File: src/rtl/any1_pit_pkg.sv
// any1_pit_pkg: shared definitions for the PIT bus-master sequencer.
// Register map, control-bit layout, FSM states and mode bundle.
package any1_pit_pkg;

    localparam logic [3:0] PIT_CNT = 4'd0;
    localparam logic [3:0] PIT_MAX = 4'd4;
    localparam logic [3:0] PIT_ONT = 4'd8;
    localparam logic [3:0] PIT_CTL = 4'd12;

    localparam int LD = 0;
    localparam int CE = 1;
    localparam int AR = 2;
    localparam int XC = 3;
    localparam int GE = 4;

    typedef enum logic [2:0] {
        IDLE,
        WMAX,
        WONT,
        WCTL,
        RCNT,
        FIN
    } pit_state_t;

    typedef struct packed {
        logic ge;
        logic xc;
        logic ar;
        logic ce;
    } pit_mode_t;

    function automatic logic [7:0] ctl_byte(pit_mode_t m);
        logic [7:0] b;
        b = '0;
        b[LD] = 1'b1;
        b[CE] = m.ce;
        b[AR] = m.ar;
        b[XC] = m.xc;
        b[GE] = m.ge;
        return b;
    endfunction

endpackage

File: src/rtl/any1_pit_if.sv
// any1_pit_if: I/O bus between the sequencer (master) and the timer slave.
// Directions in the signal names are seen from the master side.
interface any1_pit_if;

    logic        cyc_o;
    logic        stb_o;
    logic        we_o;
    logic [3:0]  sel_o;
    logic [5:0]  adr_o;
    logic [31:0] dat_o;
    logic [31:0] dat_i;
    logic        ack_i;

    modport master (
        output cyc_o, stb_o, we_o, sel_o, adr_o, dat_o,
        input  dat_i, ack_i
    );

    modport slave (
        input  cyc_o, stb_o, we_o, sel_o, adr_o, dat_o,
        output dat_i, ack_i
    );

endinterface

File: src/rtl/any1_rr_arb.sv
// any1_rr_arb: round-robin arbiter; the pointer moves past the winner
// only on cycles where en is high and a grant is issued.
module any1_rr_arb #(
    parameter  int NREQ = 4,
    localparam int IW   = $clog2(NREQ)
) (
    input  logic            clk_i,
    input  logic            rst_i,
    input  logic            en,
    input  logic [NREQ-1:0] req,
    output logic [NREQ-1:0] gnt_oh,
    output logic [IW-1:0]   gnt_idx,
    output logic            gnt_vld
);

    logic [IW-1:0] ptr;

    always_comb begin
        int j;
        j       = 0;
        gnt_oh  = '0;
        gnt_idx = '0;
        gnt_vld = 1'b0;
        for (int i = 0; i < NREQ; i++) begin
            j = int'(ptr) + i;
            if (j >= NREQ) j = j - NREQ;
            if (!gnt_vld && req[j]) begin
                gnt_vld   = 1'b1;
                gnt_oh[j] = 1'b1;
                gnt_idx   = IW'(j);
            end
        end
    end

    always_ff @(posedge clk_i or posedge rst_i) begin
        if (rst_i) begin
            ptr <= '0;
        end else if (en && gnt_vld) begin
            ptr <= (int'(gnt_idx) == NREQ - 1) ? '0 : gnt_idx + 1'b1;
        end
    end

endmodule

File: src/rtl/any1_pit_ctrl.sv
// any1_pit_ctrl: shares the 3-channel PIT among NREQ requesters.
// Configure: done_o 5 edges after grant; read: 1 + slave read wait edges.
module any1_pit_ctrl
    import any1_pit_pkg::*;
#(
    parameter int NREQ = 4,
    parameter int TMO  = 255
) (
    input  logic              clk_i,
    input  logic              rst_i,
    input  logic [NREQ-1:0]   req_i,
    input  logic [NREQ-1:0]   op_i,
    input  logic [2*NREQ-1:0] ctr_i,
    input  logic [32*NREQ-1:0] max_i,
    input  logic [32*NREQ-1:0] ont_i,
    input  logic [4*NREQ-1:0] mode_i,
    output logic [NREQ-1:0]   done_o,
    output logic              err_o,
    output logic [31:0]       rdat_o,
    output logic              busy_o,
    any1_pit_if.master        bus
);

    localparam int IW = $clog2(NREQ);

    pit_state_t    state;
    logic [IW-1:0] win;
    logic [NREQ-1:0] win_oh;
    logic [1:0]    r_ctr;
    logic [31:0]   r_max;
    logic [31:0]   r_ont;
    pit_mode_t     r_mode;
    logic [7:0]    tmo;

    logic [NREQ-1:0] gnt_oh;
    logic [IW-1:0]   gnt_idx;
    logic            gnt_vld;

    logic          w_op;
    logic [1:0]    w_ctr;
    logic [31:0]   w_max;
    logic [31:0]   w_ont;
    pit_mode_t     w_mode;

    logic [1:0]    c_ctr;
    logic [31:0]   c_max;
    logic [31:0]   c_ont;
    pit_mode_t     c_mode;
    pit_state_t    tgt;
    pit_state_t    nxt;
    logic          launch;
    logic          l_we;
    logic [3:0]    l_sel;
    logic [5:0]    l_adr;
    logic [31:0]   l_dat;

    any1_rr_arb #(.NREQ(NREQ)) u_arb (
        .clk_i   (clk_i),
        .rst_i   (rst_i),
        .en      (state == IDLE),
        .req     (req_i),
        .gnt_oh  (gnt_oh),
        .gnt_idx (gnt_idx),
        .gnt_vld (gnt_vld)
    );

    assign win_oh = {{(NREQ-1){1'b0}}, 1'b1} << win;

    always_comb begin
        w_op   = 1'b0;
        w_ctr  = '0;
        w_max  = '0;
        w_ont  = '0;
        w_mode = '0;
        for (int i = 0; i < NREQ; i++) begin
            if (gnt_oh[i]) begin
                w_op   = op_i[i];
                w_ctr  = ctr_i[2*i +: 2];
                w_max  = max_i[32*i +: 32];
                w_ont  = ont_i[32*i +: 32];
                w_mode = pit_mode_t'(mode_i[4*i +: 4]);
            end
        end
    end

    // In IDLE the first access launches straight from the winner's inputs.
    always_comb begin
        c_ctr  = r_ctr;
        c_max  = r_max;
        c_ont  = r_ont;
        c_mode = r_mode;
        tgt    = state;
        if (state == IDLE) begin
            c_ctr  = w_ctr;
            c_max  = w_max;
            c_ont  = w_ont;
            c_mode = w_mode;
            tgt    = w_op ? RCNT : WMAX;
        end
        l_we  = 1'b1;
        l_sel = 4'hF;
        l_dat = '0;
        l_adr = {c_ctr, PIT_CNT};
        unique case (tgt)
            WMAX: begin
                l_adr = {c_ctr, PIT_MAX};
                l_dat = c_max;
            end
            WONT: begin
                l_adr = {c_ctr, PIT_ONT};
                l_dat = c_ont;
            end
            WCTL: begin
                l_adr = {c_ctr, PIT_CTL};
                l_dat = {4{ctl_byte(c_mode)}};
                l_sel = 4'b0001 << c_ctr;
            end
            RCNT: l_we = 1'b0;
            default: l_we = 1'b1;
        endcase
    end

    always_comb begin
        nxt = FIN;
        unique case (state)
            WMAX:    nxt = WONT;
            WONT:    nxt = WCTL;
            default: nxt = FIN;
        endcase
        launch = (state == IDLE && gnt_vld && w_ctr != 2'd3) ||
                 (state inside {WMAX, WONT, WCTL, RCNT} && !bus.cyc_o);
    end

    always_ff @(posedge clk_i or posedge rst_i) begin
        if (rst_i) begin
            state     <= IDLE;
            win       <= '0;
            r_ctr     <= '0;
            r_max     <= '0;
            r_ont     <= '0;
            r_mode    <= '0;
            tmo       <= '0;
            done_o    <= '0;
            err_o     <= 1'b0;
            rdat_o    <= '0;
            busy_o    <= 1'b0;
            bus.cyc_o <= 1'b0;
            bus.stb_o <= 1'b0;
            bus.we_o  <= 1'b0;
            bus.sel_o <= '0;
            bus.adr_o <= '0;
            bus.dat_o <= '0;
        end else begin
            done_o <= '0;
            unique case (state)
                IDLE: begin
                    if (gnt_vld) begin
                        win    <= gnt_idx;
                        r_ctr  <= w_ctr;
                        r_max  <= w_max;
                        r_ont  <= w_ont;
                        r_mode <= w_mode;
                        if (w_ctr == 2'd3) begin
                            state  <= FIN;
                            done_o <= gnt_oh;
                            err_o  <= 1'b1;
                        end else begin
                            state  <= tgt;
                            busy_o <= 1'b1;
                        end
                    end
                end
                FIN: begin
                    state <= IDLE;
                    err_o <= 1'b0;
                end
                default: begin
                    if (bus.cyc_o) begin
                        if (bus.ack_i) begin
                            bus.cyc_o <= 1'b0;
                            bus.stb_o <= 1'b0;
                            if (state == RCNT) rdat_o <= bus.dat_i;
                            state <= nxt;
                            if (nxt == FIN) begin
                                done_o <= win_oh;
                                busy_o <= 1'b0;
                            end
                        end else if (tmo == 8'(TMO - 1)) begin
                            bus.cyc_o <= 1'b0;
                            bus.stb_o <= 1'b0;
                            state     <= FIN;
                            done_o    <= win_oh;
                            err_o     <= 1'b1;
                            busy_o    <= 1'b0;
                        end else begin
                            tmo <= tmo + 8'd1;
                        end
                    end
                end
            endcase
            if (launch) begin
                bus.cyc_o <= 1'b1;
                bus.stb_o <= 1'b1;
                bus.we_o  <= l_we;
                bus.sel_o <= l_sel;
                bus.adr_o <= l_adr;
                bus.dat_o <= l_dat;
                tmo       <= '0;
            end
        end
    end

endmodule
File: src/flat_wrapper.sv
// flat-port wrapper written by rule: the top's interface ports become plain ports
module any1_pit_ctrl_flat import any1_pit_pkg::*;
#(
    parameter int NREQ = 4,
    parameter int TMO  = 255
)
  (clk_i, rst_i, req_i, op_i, ctr_i, max_i, ont_i, mode_i, done_o, err_o, rdat_o, busy_o, bus_cyc_o, bus_stb_o, bus_we_o, bus_sel_o, bus_adr_o, bus_dat_o, bus_dat_i, bus_ack_i);
  any1_pit_if bus_i ();
  input  logic clk_i;
  input  logic rst_i;
  input  logic [NREQ-1:0] req_i;
  input  logic [NREQ-1:0] op_i;
  input  logic [2*NREQ-1:0] ctr_i;
  input  logic [32*NREQ-1:0] max_i;
  input  logic [32*NREQ-1:0] ont_i;
  input  logic [4*NREQ-1:0] mode_i;
  output logic [NREQ-1:0] done_o;
  output logic err_o;
  output logic [31:0] rdat_o;
  output logic busy_o;
  output wire logic [$bits(bus_i.cyc_o)-1:0] bus_cyc_o;
  output wire logic [$bits(bus_i.stb_o)-1:0] bus_stb_o;
  output wire logic [$bits(bus_i.we_o)-1:0] bus_we_o;
  output wire logic [$bits(bus_i.sel_o)-1:0] bus_sel_o;
  output wire logic [$bits(bus_i.adr_o)-1:0] bus_adr_o;
  output wire logic [$bits(bus_i.dat_o)-1:0] bus_dat_o;
  input wire logic [$bits(bus_i.dat_i)-1:0] bus_dat_i;
  input wire logic [$bits(bus_i.ack_i)-1:0] bus_ack_i;
  assign bus_cyc_o = bus_i.cyc_o;
  assign bus_stb_o = bus_i.stb_o;
  assign bus_we_o = bus_i.we_o;
  assign bus_sel_o = bus_i.sel_o;
  assign bus_adr_o = bus_i.adr_o;
  assign bus_dat_o = bus_i.dat_o;
  assign bus_i.dat_i = bus_dat_i;
  assign bus_i.ack_i = bus_ack_i;
  any1_pit_ctrl #(.NREQ(NREQ), .TMO(TMO)) u_core (.clk_i(clk_i), .rst_i(rst_i), .req_i(req_i), .op_i(op_i), .ctr_i(ctr_i), .max_i(max_i), .ont_i(ont_i), .mode_i(mode_i), .done_o(done_o), .err_o(err_o), .rdat_o(rdat_o), .busy_o(busy_o), .bus(bus_i));
endmodule
File: config.mk
export PLATFORM = ihp-sg13g2
export DESIGN_NAME = any1_pit_ctrl_flat
export DESIGN_NICKNAME = d
export VERILOG_FILES = /design/src/rtl/any1_pit_pkg.sv /design/src/rtl/any1_pit_if.sv /design/src/rtl/any1_rr_arb.sv /design/src/rtl/any1_pit_ctrl.sv /design/src/flat_wrapper.sv
export SDC_FILE = /design/constraint.sdc
export NUM_CORES = 1
export LEC_CHECK = 0
export BUFFER_PORTS_ARGS = -buffer_cell sg13g2_buf_4
export CORE_MARGIN = 35
export CORE_UTILIZATION = 53
export CTS_CLUSTER_DIAMETER = 40
export DETAILED_ROUTE_END_ITERATION = 10
export GPL_TIMING_DRIVEN = 0
export PLACE_DENSITY_LB_ADDON = 0.08
export REMOVE_ABC_BUFFERS = 1
export SYNTH_ARGS = -nofsm -noshare
export SYNTH_HDL_FRONTEND = slang
export SYNTH_SLANG_ARGS = --single-unit
File: constraint.sdc
create_clock -name clk_i -period 4.66 [get_ports clk_i]
set_input_delay 0.466 -clock clk_i [delete_from_list [all_inputs] [get_ports clk_i]]
set_output_delay 0.466 -clock clk_i [all_outputs]
set_load 0.01 [all_outputs]
File: ihp-sg13g2_excerpts/config.mk
# From ihp-sg13g2/config.mk (excerpt)
# The design's config.mk overrides what is set with ?=.
export DONT_USE_CELLS += \
sg13g2_lgcp_1 \
sg13g2_sighold \
sg13g2_slgcp_1 \
sg13g2_dfrbp_2
export MIN_ROUTING_LAYER    ?= Metal2
export MAX_ROUTING_LAYER    ?= Metal5
File: ihp-sg13g2_excerpts/tech.lef
# From ihp-sg13g2/lef/sg13g2_tech.lef (excerpt)
LAYER Metal2
  TYPE ROUTING ;
  DIRECTION VERTICAL ;
  PITCH 0.48 ;
  WIDTH 0.20 ;
END Metal2
LAYER Metal3
  TYPE ROUTING ;
  DIRECTION HORIZONTAL ;
  PITCH 0.42 ;
  WIDTH 0.20 ;
END Metal3
LAYER Metal4
  TYPE ROUTING ;
  DIRECTION VERTICAL ;
  PITCH 0.48 ;
  WIDTH 0.20 ;
END Metal4
LAYER Metal5
  TYPE ROUTING ;
  DIRECTION HORIZONTAL ;
  PITCH 0.42 ;
  WIDTH 0.20 ;
END Metal5
# From ihp-sg13g2/lef/sg13g2_stdcell.lef (excerpt)
SITE CoreSite
  CLASS CORE ;
  SIZE 0.48 BY 3.78 ;
END CoreSite
File: ihp-sg13g2_excerpts/setRC.tcl
# From ihp-sg13g2/setRC.tcl (excerpt)
# kohm/um and pF/um, for estimates until the routed wires are extracted.
set_layer_rc -layer Metal2 -resistance 2.53519E-03 -capacitance 1.69121E-04
set_layer_rc -layer Metal3 -resistance 1.54329E-03 -capacitance 1.82832E-04
set_layer_rc -layer Metal4 -resistance 6.31424E-04 -capacitance 1.66454E-04
set_layer_rc -layer Metal5 -resistance 6.84051E-04 -capacitance 8.57431E-05
set_wire_rc -signal -resistance 2.07259E-03 -capacitance 1.73072E-04
set_wire_rc -clock -resistance 2.48603E-03 -capacitance 1.44812E-04
File: ihp-sg13g2_excerpts/cells.lib
/* Excerpt of the cell library that the flow read, with its values unchanged. Cells: for some kinds
   of gate, the type with the most instances after synthesis of run 1. It also covers part of the
   worst setup path after synthesis of run 1. Delay tables are given for some arcs of that path, cut
   to the rows and columns near its slews and loads. Where several tables fit an arc's edges, the
   slowest sets its delay; tables that set no delay on this path are left out. Other cells,
   attributes and tables are omitted. */
/* ihp-sg13g2/lib/sg13g2_stdcell_typ_1p20V_25C.lib */
library (sg13g2_stdcell_typ_1p20V_25C) {
  delay_model : table_lookup;
  capacitive_load_unit (1,pf);
  leakage_power_unit : "1pW";
  time_unit : "1ns";
  voltage_unit : "1V";
  input_threshold_pct_fall : 50;
  input_threshold_pct_rise : 50;
  nom_temperature : 25;
  nom_voltage : 1.2;
  output_threshold_pct_fall : 50;
  output_threshold_pct_rise : 50;
  slew_lower_threshold_pct_fall : 20;
  slew_lower_threshold_pct_rise : 20;
  slew_upper_threshold_pct_fall : 80;
  slew_upper_threshold_pct_rise : 80;
  operating_conditions (sg13g2_stdcell_typ_1p20V_25C) {
    process : 1;
    temperature : 25;
    voltage : 1.2;
  }
  lu_table_template (TIMING_DELAY_7x7ds1) {
    variable_1 : input_net_transition;
    variable_2 : total_output_net_capacitance;
  }
  cell (sg13g2_a21oi_1) {
    area : 9.072;
    cell_leakage_power : 114.477;
    pin (Y) {
      direction : "output";
      function : "!((A1*A2)+B1)";
      max_capacitance : 0.3;
    }
    pin (A1) {
      direction : "input";
      capacitance : 0.00301392;
    }
    pin (A2) {
      direction : "input";
      capacitance : 0.00304949;
    }
    pin (B1) {
      direction : "input";
      capacitance : 0.00287829;
    }
  }
  cell (sg13g2_a21oi_2) {
    area : 14.5152;
    pin (Y) {
      direction : "output";
      function : "!((A1*A2)+B1)";
      max_capacitance : 0.6;
      timing () {
        related_pin : "A2";
        timing_sense : negative_unate;
        timing_type : combinational;
        cell_rise (TIMING_DELAY_7x7ds1) {
          index_1 ("0.0186, 0.0966");
          index_2 ("0.001, 0.0468");
          values ( \
            "0.0509954, 0.185723", \
            "0.0785486, 0.218856" \
          );
        }
      }
    }
    pin (A1) {
      direction : "input";
      capacitance : 0.00581304;
    }
    pin (A2) {
      direction : "input";
      capacitance : 0.00608028;
    }
    pin (B1) {
      direction : "input";
      capacitance : 0.00564011;
    }
  }
  cell (sg13g2_a221oi_1) {
    area : 14.5152;
    pin (Y) {
      direction : "output";
      function : "!((A1*A2)+(B1*B2)+C1)";
      max_capacitance : 0.3;
      timing () {
        related_pin : "A2";
        timing_sense : negative_unate;
        timing_type : combinational;
        when : "(A1 * !B1 * !B2 * !C1)";
        cell_fall (TIMING_DELAY_7x7ds1) {
          index_1 ("0.0186, 0.0966");
          index_2 ("0.001, 0.0234");
          values ( \
            "0.0552026, 0.155315", \
            "0.0883934, 0.192661" \
          );
        }
      }
    }
    pin (A1) {
      direction : "input";
      capacitance : 0.00296655;
    }
    pin (A2) {
      direction : "input";
      capacitance : 0.00300247;
    }
    pin (B1) {
      direction : "input";
      capacitance : 0.00292453;
    }
    pin (B2) {
      direction : "input";
      capacitance : 0.00302059;
    }
    pin (C1) {
      direction : "input";
      capacitance : 0.0028559;
    }
  }
  cell (sg13g2_buf_4) {
    area : 14.5152;
    pin (X) {
      direction : "output";
      function : "A";
      max_capacitance : 1.2;
      timing () {
        related_pin : "A";
        timing_sense : positive_unate;
        timing_type : combinational;
        cell_rise (TIMING_DELAY_7x7ds1) {
          index_1 ("0.0186, 0.0966, 0.174");
          index_2 ("0.001, 0.0936, 0.156");
          values ( \
            "0.0708627, 0.146472, 0.190494", \
            "0.112562, 0.189354, 0.233147", \
            "0.142069, 0.221334, 0.264958" \
          );
        }
      }
    }
    pin (A) {
      direction : "input";
      capacitance : 0.00370215;
    }
  }
  cell (sg13g2_buf_8) {
    area : 23.5872;
    pin (X) {
      direction : "output";
      function : "A";
      max_capacitance : 2.4;
      timing () {
        related_pin : "A";
        timing_sense : positive_unate;
        timing_type : combinational;
        cell_rise (TIMING_DELAY_7x7ds1) {
          index_1 ("0.0186, 0.0966");
          index_2 ("0.001, 0.1872, 0.312");
          values ( \
            "0.0558704, 0.128711, 0.172578", \
            "0.0936785, 0.167695, 0.211413" \
          );
        }
        cell_fall (TIMING_DELAY_7x7ds1) {
          index_1 ("0.0186, 0.0966");
          index_2 ("0.001, 0.1872");
          values ( \
            "0.0630408, 0.128584", \
            "0.100198, 0.166951" \
          );
        }
      }
    }
    pin (A) {
      direction : "input";
      capacitance : 0.00856578;
    }
  }
  cell (sg13g2_dfrbpq_1) {
    area : 48.9888;
    cell_leakage_power : 510.516;
    pin (Q) {
      direction : "output";
      function : "IQ";
      max_capacitance : 0.3;
    }
    pin (CLK) {
      direction : "input";
      capacitance : 0.00276968;
    }
    pin (D) {
      direction : "input";
      capacitance : 0.00141962;
    }
    pin (RESET_B) {
      direction : "input";
      capacitance : 0.00508666;
    }
    ff (IQ,IQN) {
      clear : "RESET_B'";
      clocked_on : "CLK";
      next_state : "D";
    }
  }
  cell (sg13g2_mux2_1) {
    area : 18.144;
    pin (X) {
      direction : "output";
      function : "(!S*A0)+(S*A1)";
      max_capacitance : 0.3;
      timing () {
        related_pin : "A1";
        timing_sense : positive_unate;
        timing_type : combinational;
        cell_fall (TIMING_DELAY_7x7ds1) {
          index_1 ("0.0186, 0.0966, 0.174");
          index_2 ("0.001, 0.0234");
          values ( \
            "0.0969935, 0.171768", \
            "0.128675, 0.204437", \
            "0.152699, 0.230586" \
          );
        }
      }
    }
    pin (A0) {
      direction : "input";
      capacitance : 0.00278055;
    }
    pin (A1) {
      direction : "input";
      capacitance : 0.00288461;
    }
    pin (S) {
      direction : "input";
      capacitance : 0.00505031;
    }
  }
  cell (sg13g2_nand2_1) {
    area : 7.2576;
    cell_leakage_power : 81.2456;
    pin (Y) {
      direction : "output";
      function : "!(A*B)";
      max_capacitance : 0.3;
    }
    pin (A) {
      direction : "input";
      capacitance : 0.00288593;
    }
    pin (B) {
      direction : "input";
      capacitance : 0.00297812;
    }
  }
  cell (sg13g2_o21ai_1) {
    area : 9.072;
    cell_leakage_power : 126.64;
    pin (Y) {
      direction : "output";
      function : "!((A1+A2)*B1)";
      max_capacitance : 0.3;
    }
    pin (A1) {
      direction : "input";
      capacitance : 0.00337155;
    }
    pin (A2) {
      direction : "input";
      capacitance : 0.0033406;
    }
    pin (B1) {
      direction : "input";
      capacitance : 0.00320963;
    }
  }
  cell (sg13g2_or2_1) {
    area : 9.072;
    pin (X) {
      direction : "output";
      function : "(A+B)";
      max_capacitance : 0.3;
      timing () {
        related_pin : "A";
        timing_sense : positive_unate;
        timing_type : combinational;
        cell_fall (TIMING_DELAY_7x7ds1) {
          index_1 ("0.0186, 0.0966");
          index_2 ("0.001, 0.0234");
          values ( \
            "0.0927283, 0.157376", \
            "0.122088, 0.187558" \
          );
        }
      }
    }
    pin (A) {
      direction : "input";
      capacitance : 0.00246875;
    }
    pin (B) {
      direction : "input";
      capacitance : 0.00229712;
    }
  }
}
== Yosys cells after proc, flatten, opt, wreduce, memory -nomap -nowiden ==
Cells that the tools add are included.

* $add $sub $neg: 9
* Magnitude comparators: 12
* Eq/ne operators: 22
* Shift operators: 2
* Multiplexer cells: 108
* Bitwise operators: 5
* Reductions and logical operators: 32

{| class="wikitable"
|+ Operator list
! kind !! number
|-
| 2-to-1 mux 32 bit || 14
|-
| greater-or-equal comparator 32 x 1 -> 1 bit (second input constant) || 4
|-
| less-than comparator 32 x 4 -> 1 bit (second input constant) || 4
|-
| case mux 32 bit (3 select lines) || 1
|-
| 2-to-1 mux 4 bit || 16
|-
| 2-to-1 mux 1 bit || 41
|-
| 2-to-1 mux 8 bit || 5
|-
| 2-to-1 mux 3 bit || 7
|-
| 2-to-1 mux 2 bit || 10
|-
| equality test 3 x 2 -> 1 bit (second input constant) || 4
|-
| equality test 3 bit (second input constant) || 4
|-
| bitwise OR 4 bit || 3
|-
| case mux 3 bit (2 select lines) || 2
|-
| case mux 4 bit (3 select lines) || 1
|-
| nonzero test 3 bit || 4
|-
| subtractor 3 x 3 -> 4 bit (second input constant) || 3
|-
| logical AND 1 bit || 10
|-
| != test 2 x 1 -> 1 bit (second input constant) || 5
|-
| greater-or-equal comparator 3 bit (second input constant) || 3
|-
| adder 8 x 1 -> 8 bit (second input constant) || 1
|-
| binary-select mux 1 bit (select 2 bit) || 4
|-
| demux 1 bit (select 2 bit) || 4
|-
| equality test 8 bit (second input constant) || 1
|-
| case mux 4 bit (2 select lines) || 1
|-
| other kinds (24) || 38
|}

* Flip-flop bits (word level): 168
* Input port bits: 323

== Depth between registers and ports, before layout ==
Gate-level depths: netlist of run 1.

* Depth after elaboration: 24
* Depth in mapped cells: 12
* Mapped depth without buffers: 6

== Modules after synthesis ==
Synthesis of run 1 repeated with hierarchy kept, for this count alone.

* Cell total of the unflattened synthesis: 1103
* Area total of the unflattened synthesis: 18102.2 µm²

{| class="wikitable"
|+ Modules (own cells, without submodules)
! module !! instances !! cells an instance !! area an instance (µm²)
|-
| any1_pit_ctrl || 1 || 1062 || 17626.9
|-
| any1_rr_arb || 1 || 41 || 475.3
|}

== Least setup slack after synthesis of run 1 ==
No wires, ideal clock.

* Path type: in2reg
* From: input req_i[3]
* To: register u_core.bus.dat_o[5] (netlist name)
* Setup time: 0.122 ns
* Data arrival time: 1.685 ns
* Data required time: 4.538 ns
* Slack: 2.853 ns
* Cell stages on the path: 12
* Path buffers: 6
* Path through: buf_8 > or2_1 > buf_8 > a221oi_1 > buf_4 > a221oi_1 > buf_4 > a21oi_2 > buf_8 > buf_2 > a221oi_1 > mux2_1

* Longest elaborated chain between the ends: 21
* Elaborated cells on any way between the ends: 57

{| class="wikitable"
|+ Ends and longest elaborated chain
! what !! RTL line !! RTL
|-
| start, declared || flat_wrapper.sv:11 || <nowiki>input logic [NREQ-1:0] req_i;</nowiki>
|-
| binary-select mux 1 bit (select 2 bit) || any1_rr_arb.sv:27 || <nowiki>if (!gnt_vld && req[j]) begin</nowiki>
|-
| 2-to-1 mux 1 bit (implied by the code) (2 in a row) || any1_rr_arb.sv:27 ||
|-
| 2-to-1 mux 1 bit || any1_rr_arb.sv:27 ||
|-
| zero test 1 bit || any1_rr_arb.sv:27 ||
|-
| logical AND 1 bit || any1_rr_arb.sv:27 ||
|-
| 2-to-1 mux 1 bit || any1_rr_arb.sv:27 ||
|-
| zero test 1 bit || any1_rr_arb.sv:27 ||
|-
| logical AND 1 bit || any1_rr_arb.sv:27 ||
|-
| 2-to-1 mux 1 bit || any1_rr_arb.sv:27 ||
|-
| zero test 1 bit || any1_rr_arb.sv:27 ||
|-
| logical AND 1 bit || any1_rr_arb.sv:27 ||
|-
| 2-to-1 mux 4 bit || any1_rr_arb.sv:27 ||
|-
| 2-to-1 mux 1 bit (4 in a row) || any1_pit_ctrl.sv:76 || <nowiki>if (gnt_oh[i]) begin</nowiki>
|-
| 2-to-1 mux 3 bit || any1_pit_ctrl.sv:98 || <nowiki>tgt = w_op ? RCNT : WMAX;</nowiki>
|-
| 2-to-1 mux 3 bit || any1_pit_ctrl.sv:93 || <nowiki>if (state == IDLE) begin</nowiki>
|-
| equality test 3 x 2 -> 1 bit or equality test 3 x 1 -> 1 bit (tied branches) || any1_pit_ctrl.sv:104 || <nowiki>unique case (tgt)</nowiki>
|-
| case mux 32 bit (3 select lines) || any1_pit_ctrl.sv:104 ||
|}

Parallel ways exist; a longest one is shown, timed or not. The select of a mux whose other input is x is not followed.
A chain may end at the register's enable or synchronous reset.

== Worst setup path after layout of run 1 ==
* From: register u_core.state[2]
* To: register u_core.bus.stb_o (netlist name)

* Longest elaborated chain between the ends: 6
* Elaborated cells on any way between the ends: 17

{| class="wikitable"
|+ Ends and longest elaborated chain
! what !! RTL line !! RTL
|-
| start, declared || any1_pit_ctrl.sv:26 || <nowiki>pit_state_t state;</nowiki>
|-
| start signal, assigned || any1_pit_ctrl.sv:168 || <nowiki>state <= tgt;</nowiki>
|-
| start signal, assigned || any1_pit_ctrl.sv:183 || <nowiki>state <= nxt;</nowiki>
|-
| equality test 3 x 1 -> 1 bit (tied with other cells) || any1_pit_ctrl.sv:131 || <nowiki>(state inside {WMAX, WONT, WCTL, RCNT} && !bus.cyc_o);</nowiki>
|-
| nonzero test 4 bit or logical AND 1 bit (tied branches) || any1_pit_ctrl.sv:131, any1_pit_ctrl.sv:130 ||
|-
| logical AND 1 bit, on equally long branches || any1_pit_ctrl.sv:131, any1_pit_ctrl.sv:130 ||
|-
| logical OR 1 bit || any1_pit_ctrl.sv:130 || <nowiki>launch = (state == IDLE && gnt_vld && w_ctr != 2'd3) ||</nowiki>
|-
| != test 2 x 1 -> 1 bit (no line) (tied with other cells) || - ||
|-
| AND reduction 3 bit (no line) || - ||
|}

Parallel ways exist; a longest one is shown, timed or not.

== Use of the excerpt's cells after synthesis of run 1 ==
{| class="wikitable"
|+ Cells by type
! library cell !! number !! total area (µm²)
|-
| o21ai_1 || 206 || 1868.8
|-
| nand2_1 || 179 || 1299.1
|-
| dfrbpq_1 || 166 || 8132.1
|-
| a21oi_1 || 113 || 1025.1
|-
| a221oi_1 || 76 || 1103.2
|-
| mux2_1 || 73 || 1324.5
|-
| or2_1 || 9 || 81.6
|-
| buf_8 || 6 || 141.5
|-
| buf_4 || 4 || 58.1
|-
| a21oi_2 || 1 || 14.5
|-
| other types (23) || 551 || 5441.6
|-
| all cells || 1384 || 20490.2
|}

== Slew, load and delay along the worst setup path after synthesis of run 1 ==
No wires, ideal clock.

* Path type: in2reg
* Input arrival: 0.4660 ns

{| class="wikitable"
|+ Arcs
! library cell !! timing arc !! edge in and out !! input transition (ns) !! load capacitance (pF) !! arc delay (ns)
|-
| buf_8 || A->X || fall->fall || 0.0000 || 0.0274 || 0.0634
|-
| or2_1 || A->X || fall->fall || 0.0252 || 0.0084 || 0.1167
|-
| buf_8 || A->X || fall->fall || 0.0436 || 0.0226 || 0.0826
|-
| a221oi_1 || A2->Y || fall->rise || 0.0249 || 0.0039 || 0.1466
|-
| buf_4 || A->X || rise->rise || 0.1190 || 0.0292 || 0.1447
|-
| a221oi_1 || A2->Y || rise->fall || 0.0495 || 0.0036 || 0.0799
|-
| buf_4 || A->X || fall->fall || 0.0706 || 0.0202 || 0.1008
|-
| a21oi_2 || A2->Y || fall->rise || 0.0320 || 0.0087 || 0.0786
|-
| buf_8 || A->X || rise->rise || 0.0749 || 0.0289 || 0.0942
|-
| buf_2 || A->X || rise->rise || 0.0303 || 0.0304 || 0.1068
|-
| a221oi_1 || A1->Y || rise->fall || 0.0724 || 0.0028 || 0.0848
|-
| mux2_1 || A1->X || fall->fall || 0.0725 || 0.0014 || 0.1204
|}

* Data arrival time: 1.6854 ns
* Data required time: 4.5379 ns
* Slack: 2.8525 ns

==> results of run 1 <==
==> cell type report <==
cell class	count	area [sq um]	share of cell area [%]
clock buffers	49	1500	5.32
clock inverters	6	32.7	0.116
inverters	79	430	1.52
multi-input cells	996	10600	37.4
flip-flops and latches	166	8130	28.8
tie cells	2	14.5	0.0514
repair buffers	642	7580	26.8
==> kinds of logic (layout without fill, tap and decap cells) <==
family / count (synthesis) / after routing / share of synthesized area, %
xor+xnor: 10 / 10 / 0.708
flops: 166 / 166 / 39.7
mux: 73 / 73 / 6.46
simple gates: 417 / 417 / 18.9
compound gates: 496 / 496 / 25.4
other cells: 1 / 2 / 0.0354
buf+inv: 221 / 776 / 8.78
==> layout by cell type (no fill, tap or decap), types with 21 or more instances in the layout <==
cell	count
a21o_1	58
a21oi_1	113
a221oi_1	76
a22oi_1	42
and3_1	24
buf_1	239
buf_4	403
buf_8	33
dfrbpq_1	166
inv_1	85
mux2_1	73
nand2_1	179
nand3b_1	66
nor2_1	36
nor4_1	21
o21ai_1	206
==> flip-flops by register name (all words and copies together), names as in the netlist, 2 cells and up <==
register and cells:
u_core.bus.dat_o 32, u_core.r_max 32, u_core.r_ont 32, u_core.rdat_o 32
u_core.tmo 8, u_core.bus.adr_o 4, u_core.bus.sel_o 4, u_core.done_o 4
u_core.r_mode 4, u_core.state 3, u_core.r_ctr 2, u_core.u_arb.ptr 2
u_core.win 2
==> layer usage <==
| layer | vias up | GRT usage [%] |
|---|---|---|
| Metal1 | 6232 | - |
| Metal2 | 6272 | 31.0 |
| Metal3 | 798 | 22.5 |
| Metal4 | 10 | 0.801 |
| Metal5 | - | 0 |
==> final timing paths <==
check                                              from                             to  slack (ns)  cells past startpoint
max in group asynchronous                         rst_i   u_core.r_ont[21]$_DFFE_PP0P_        3.23                      6
max reg2reg                 u_core.state[2]$_DFFE_PP0P_   u_core.bus.stb_o$_DFFE_PP0P_        1.31                     16
min reg2reg                u_core.r_max[21]$_DFFE_PP0P_   u_core.r_max[21]$_DFFE_PP0P_        0.29                      2
min in group asynchronous                         rst_i  u_core.rdat_o[28]$_DFFE_PP0P_        0.55                      3
min                                       bus_dat_i[30]  u_core.rdat_o[30]$_DFFE_PP0P_        0.29                      2
max                         u_core.state[2]$_DFFE_PP0P_   u_core.bus.stb_o$_DFFE_PP0P_        1.31                     16
==> power breakdown <==
| part | internal (mW) | switching, mW |
|---|---|---|
| logic | 1.26 | 1.59 |
| clock network | 1.02 | 0.498 |
| registers | 2.76 | 0.271 |
==> through the flow <==
step / worst slack, ns / setup TNS, ns / std cells / hold slack, ns
floorplan: -0.439 / -20.74 / 1243 / 0.263
global placement: -3.61 / -282.36 / 1646 / 0.273
detailed placement: 1.06 / 0 / 1885 / 0.280
CTS: 1.39 / 0 / 1940 / 0.254
global route: 1.14 / 0 / 1940 / 0.245
finish: 1.31 / 0 / 1940 / 0.288
==> critical path, stage by stage, from the launching register on <==
cell and delay [ns]:
dfrbpq_1 0.23, buf_1 0.19, inv_1 0.07, buf_1 0.19
buf_1 0.23, nand2_1 0.21, buf_1 0.16, buf_1 0.16
or2_1 0.21, buf_1 0.19, buf_1 0.20, o21ai_1 0.12
buf_1 0.24, buf_1 0.25, buf_1 0.26, buf_1 0.21
nand2b_1 0.11
==> impl_metrics.env, run 1 <==
export IMPL_yosys_warnings=1
export IMPL_area_growth_pct=37.9
export IMPL_cts_resized=0
export IMPL_crit_path_end_kind="register"
export IMPL_synth_common_cells="o21ai_1, nand2_1, dfrbpq_1"
export IMPL_die_area_sq_um=71100
export IMPL_wirelength_mm=75.7
export IMPL_fillCellCount=1699
export IMPL_period_share_pct=71.8
export IMPL_die_y_microns=267
export IMPL_min_period_ns=3.35
export IMPL_tritoncts="built"
export IMPL_synth_area_leaders="dfrbpq_1, o21ai_1, mux2_1"
export IMPL_syn_avg_cell_area_sq_um=14.8
export IMPL_ant_nets=0
export IMPL_violations="fanout limit"
export IMPL_antennaDiodeCount=0
export IMPL_die_w_microns=267
export IMPL_portBuffers=403
export IMPL_maxSlewViolCount=0
export IMPL_drv_fanout=1
export IMPL_crit_arrival_ns=3.60
export IMPL_place_area_sq_um=26700
export IMPL_crit_fanout=8
export IMPL_clkLatencyLatePin_ns=0.38
export IMPL_grt_pass1_vias=12792
export IMPL_synth_top_area_share_pct=39.7
export IMPL_num_rows=51
export IMPL_cp_data_required_time_ns=4.91
export IMPL_synth_top_area_cell="dfrbpq_1"
export IMPL_hold_viol_final=0
export IMPL_path_clk_slew_ns=0.03
export IMPL_cts_setup_buffers=0
export IMPL_final_util_pct=74.6
export IMPL_cts_hold_buf=0
export IMPL_gp_congestion=0.608
export IMPL_top_layer_used="Metal5"
export IMPL_leakage_nw=834
export IMPL_cts_htree_levels=5
export IMPL_cap_viol_max_count=0
export IMPL_power_density_nw_per_um2=262
export IMPL_outcome="finished, violations left"
export IMPL_gr_total_overflow=0
export IMPL_cts_buffers=49
export IMPL_fin_area_sq_um=28300
export IMPL_clockBufferDepth=3
export IMPL_place_hpwl_mm=62.6
export IMPL_min_path_type="in2reg"
export IMPL_grtUsageTotal_pct=13.4
export IMPL_synth_cell_types=33
export IMPL_first_pass_iters=5
export IMPL_drive_gt1_share_pct=23.5
export IMPL_fmax_mhz=299
export IMPL_grt_pass1_wl_mm=107
export IMPL_yosysMostFrequentCell="o21ai_1"
export IMPL_relSlewSlack_pct=81.7
export IMPL_clock_root_buffer="buf_8"
export IMPL_antenna_found_initial=0
export IMPL_dr_total_vias=13312
export IMPL_nWellTaps=0
export IMPL_total_power_mw=7.41
export IMPL_cp_start_kind="register"
export IMPL_via_per_inst=6.86
export IMPL_drt_iter0_drc=1099
export IMPL_netlist_instances=1384
export IMPL_drt_metal2_wl_mm=34.2
export IMPL_rsz0062_at_grt="no"
export IMPL_worstMarginPinSlew_ns=0.458
export IMPL_grt_max_degree=17
export IMPL_wl_metal3_mm=35.8
export IMPL_synthFlopType="dfrbpq_1"
export IMPL_netlist_area_sq_um=20500
export IMPL_wire_per_inst_microns=39.0
export IMPL_io_pin_count=406
export IMPL_core_region_area_sq_um=37800
export IMPL_criticalPathCategory="reg2reg"
export IMPL_seq_area_frac_synth_pct=39.7
export IMPL_clock_skew_ns=0.00831
export IMPL_setup_violations=0
export IMPL_fin_nets=2259
export IMPL_start_util_pct=54.1
export IMPL_post_route_drc_count=0
export IMPL_clock_sinks=166
export IMPL_metal4_length_mm=5.60
export IMPL_peakVddDrop_v=0.0156
export IMPL_ys_ff_latch=166
Power figures use the tool's default switching activity.
==> run 2: changes to the inputs <==
--- a/config.mk
+++ b/config.mk
@@ -5,9 +5,10 @@
 export SDC_FILE = /design/constraint.sdc
 export NUM_CORES = 1
 export LEC_CHECK = 0
+export ABC_AREA = 1
 export BUFFER_PORTS_ARGS = -buffer_cell sg13g2_buf_4
 export CORE_MARGIN = 35
-export CORE_UTILIZATION = 53
+export CORE_UTILIZATION = 47
 export CTS_CLUSTER_DIAMETER = 40
 export DETAILED_ROUTE_END_ITERATION = 10
 export GPL_TIMING_DRIVEN = 0
==> constraint.sdc (replaced) <==
create_clock -name clk_i -period 2.8 [get_ports clk_i]
set_input_delay 0.28 -clock clk_i [delete_from_list [all_inputs] [get_ports clk_i]]
set_output_delay 0.28 -clock clk_i [all_outputs]
set_load 0.01 [all_outputs]
==> run 2 against run 1 <==
Net effect:
- the run still ends with fanout limit unresolved
- sequential cell count stayed put
- clock power is 64% higher
- area after synthesis fell by 11%
- fmax up 28%
- final cell count down 7.8%
- total power up 81%
- register-to-register slack worse by 1.1 ns
==> impl_metrics.env, run 2 <==
export IMPL_netlist_area_sq_um=18200
export IMPL_reg2reg_depth=26
export IMPL_cts_htree_levels=5
export IMPL_grt_pass1_vias=10824
export IMPL_p_sw_mw=4.82
export IMPL_worstMarginPinSlew_ns=0.346
export IMPL_relSlewSlack_pct=86.2
export IMPL_syn_avg_cell_area_sq_um=14.4
export IMPL_final_common_cell="buf_4"
export IMPL_ant_nets=0
export IMPL_grt_pass1_wl_mm=89.3
export IMPL_fin_nets=2108
export IMPL_drive_gt1_share_pct=36.1
export IMPL_peakVddDrop_v=0.0218
export IMPL_post_route_drc_count=0
export IMPL_die_y_microns=267
export IMPL_p_sw_share_pct=35.9
export IMPL_drt_iter0_drc=524
export IMPL_setup_violations=0
export IMPL_cp_data_required_time_ns=3.06
export IMPL_power_density_nw_per_um2=518
export IMPL_yosysMostFrequentCell="nand2_1"
export IMPL_min_to="u_core.rdat_o[5]$_DFFE_PP0P_"
export IMPL_tritoncts="built"
export IMPL_path_clk_slew_ns=0.03
export IMPL_total_power_mw=13.4
export IMPL_antenna_found_initial=0
export IMPL_gr_total_overflow=0
export IMPL_final_cell_mix="buf_4, nand2_1, dfrbpq_1"
export IMPL_dr_total_vias=10441
export IMPL_place_hpwl_mm=53.0
export IMPL_yosys_warnings=1
export IMPL_ys_ff_latch=166
export IMPL_clock_root_buffer="buf_8"
export IMPL_final_util_pct=68.5
export IMPL_fmax_mhz=382
export IMPL_via_per_inst=5.84
export IMPL_synthFlopType="dfrbpq_1"
export IMPL_synth_area_leaders="dfrbpq_1, nand2_1, nand2_2"
export IMPL_crit_arrival_ns=2.88
export IMPL_crit_path_end_kind="register"
export IMPL_r2r_setup_slack_ns=0.18
export IMPL_power_frac_comb_pct=44.8
export IMPL_core_region_area_sq_um=37800
export IMPL_tns_ns=0
export IMPL_criticalPathCategory="reg2reg"
export IMPL_holdCritStartpoint="bus_dat_i[5]"
export IMPL_multi_input_area_sq_um=8550
export IMPL_grtUsageTotal_pct=11.3
export IMPL_cap_viol_max_count=0
export IMPL_crit_fanout=8
export IMPL_maxSlewViolCount=0
export IMPL_holdWs_ns=0.100
export IMPL_clkPwrFrac_pct=18.6
export IMPL_clockBufferDepth=3
export IMPL_clock_sinks=166
export IMPL_die_w_microns=267
export IMPL_stdcell_count=1789
export IMPL_clkLatencyLatePin_ns=0.37
export IMPL_die_area_sq_um=71200
export IMPL_drv_fanout=1
export IMPL_antennaDiodeCount=0
export IMPL_synth_cell_types=31
export IMPL_synth_top_area_cell="dfrbpq_1"
export IMPL_wirelength_mm=62.7
export IMPL_area_growth_pct=42.6
export IMPL_placedCellCount=1734
export IMPL_portBuffers=403
export IMPL_sequentialPowerShare_pct=36.6
export IMPL_wire_per_inst_microns=35.0
export IMPL_synth_top_area_share_pct=44.7
export IMPL_gp_congestion=0.608
export IMPL_startpoint="u_core.u_arb.ptr[0]$_DFFE_PP0P_"
export IMPL_first_pass_iters=5
export IMPL_reg2reg_to="u_core.bus.dat_o[0]$_DFFE_PP0P_"
export IMPL_p_int_mw=8.60
export IMPL_period_share_pct=93.6
export IMPL_start_util_pct=48.1
export IMPL_seq_area_frac_synth_pct=44.7
export IMPL_cp_start_kind="register"
export IMPL_outcome="finished, violations left"
export IMPL_cts_buffers=49
export IMPL_io_pin_count=406
export IMPL_netlist_instances=1263
export IMPL_grt_max_degree=17
export IMPL_synth_common_cells="nand2_1, dfrbpq_1, nand2_2"
export IMPL_fillCellCount=1901
export IMPL_num_rows=51
export IMPL_clock_skew_ns=0.00540
export IMPL_nWellTaps=0
export IMPL_leakage_nw=967
export IMPL_min_path_type="in2reg"
export IMPL_hold_depth=2
export IMPL_violations="fanout limit"
export IMPL_regArea_sq_um=8130
export IMPL_min_period_ns=2.62
export IMPL_r2r_start="u_core.u_arb.ptr[0]$_DFFE_PP0P_"
export IMPL_hold_viol_final=0
## run 2: cell types whose count changed after synthesis, moves of 61 or more
cell,before,now
nand2_2,0,137
nand3b_1,66,0
o21ai_1,206,55
nand2_1,179,252
a21oi_1,113,28
nor2_1,36,97
nor2b_1,16,129
## run 2: final cells by class
type,count,share of cell area [%]
multi-input cells,905,32.9
inverters,115,2.50
clock buffers,49,5.80
flip-flops and latches,166,31.3
tie cells,2,0.0560
clock inverters,6,0.126
repair buffers,546,27.2
## run 2: power by group through the flow
stage               logic (mW)  clock network (mW)  registers, mW
floorplan                 3.08                   0           4.98
global placement          5.25                   0           4.97
detailed placement        5.81                   0           4.93
CTS                       5.95                2.50           4.91
global route              6.65                2.62           4.98
finish                    6.02                2.50           4.91
## run 2: worst max-delay path, cell delays in order (launching register included)
cell and delay [ns]:
dfrbpq_1 0.21, buf_4 0.15, inv_4 0.03, buf_2 0.11, nand2_1 0.05, nand2_1 0.12, nand2_2 0.06, nand2_2 0.12
nand3_1 0.07, nand2_1 0.07, nor2_2 0.06, nand2_2 0.08, buf_2 0.14, buf_4 0.12, nand2_1 0.04, nand2_1 0.06
nor2_2 0.13, inv_1 0.05, nand2_1 0.04, nand2_1 0.08, nand2_2 0.06, buf_4 0.14, buf_2 0.12, buf_2 0.13
buf_2 0.14, nand3_1 0.09, nand2_1 0.05
## run 2: per-stage QoR
stage | instance area, sq um | worst slack (ns)
5_1_grt | 25900 | -0.0177
3_5_place_dp | 24200 | -0.641
6_report | 25900 | 0.180
3_3_place_gp | 23200 | -3.06
4_1_cts | 25800 | 0.00592
2_1_floorplan | 17300 | -1.07
## run 2: logic make-up (layout without fill, tap and decap cells)
logic type | Yosys count | after routing | share of synthesized area, %
other cells | 1 | 2 | 0.0399
flops | 166 | 166 | 44.7
buf+inv | 191 | 716 | 8.36
mux | 32 | 32 | 3.19
xor+xnor | 4 | 4 | 0.319
simple gates | 671 | 671 | 31.6
compound gates | 198 | 198 | 11.8
## run 2: worst max path at each step
stage	to	slack (ns)	cells past startpoint
2_1_floorplan	u_core.bus.dat_o[0]$_DFFE_PP0P_	-1.07	11
3_3_place_gp	u_core.bus.adr_o[2]$_DFFE_PP0P_	-3.06	11
3_5_place_dp	u_core.bus.dat_o[15]$_DFFE_PP0P_	-0.64	23
4_1_cts	u_core.bus.dat_o[7]$_DFFE_PP0P_	0.006	25
5_1_grt	u_core.bus.we_o$_DFFE_PP0P_	-0.02	24
6_report	u_core.bus.dat_o[0]$_DFFE_PP0P_	0.18	26
## run 2: layer usage
metal / wire length, microns / part of all wire (%) / track usage, %
Metal2: 32600 / 52 / 27.5
Metal3: 28400 / 45 / 18.5
Metal4: 1660 / 2.6 / 0.0648
Metal5: 6 / 0.0096 / 0
## run 2: timing repair
item                       4_1_cts  5_1_grt
setup endpoints to repair       73       82
hold buffers                     0        0
gates cloned                     0        0
setup buffers                    0        4
gates resized for setup         37       23
pin swaps                        0        2
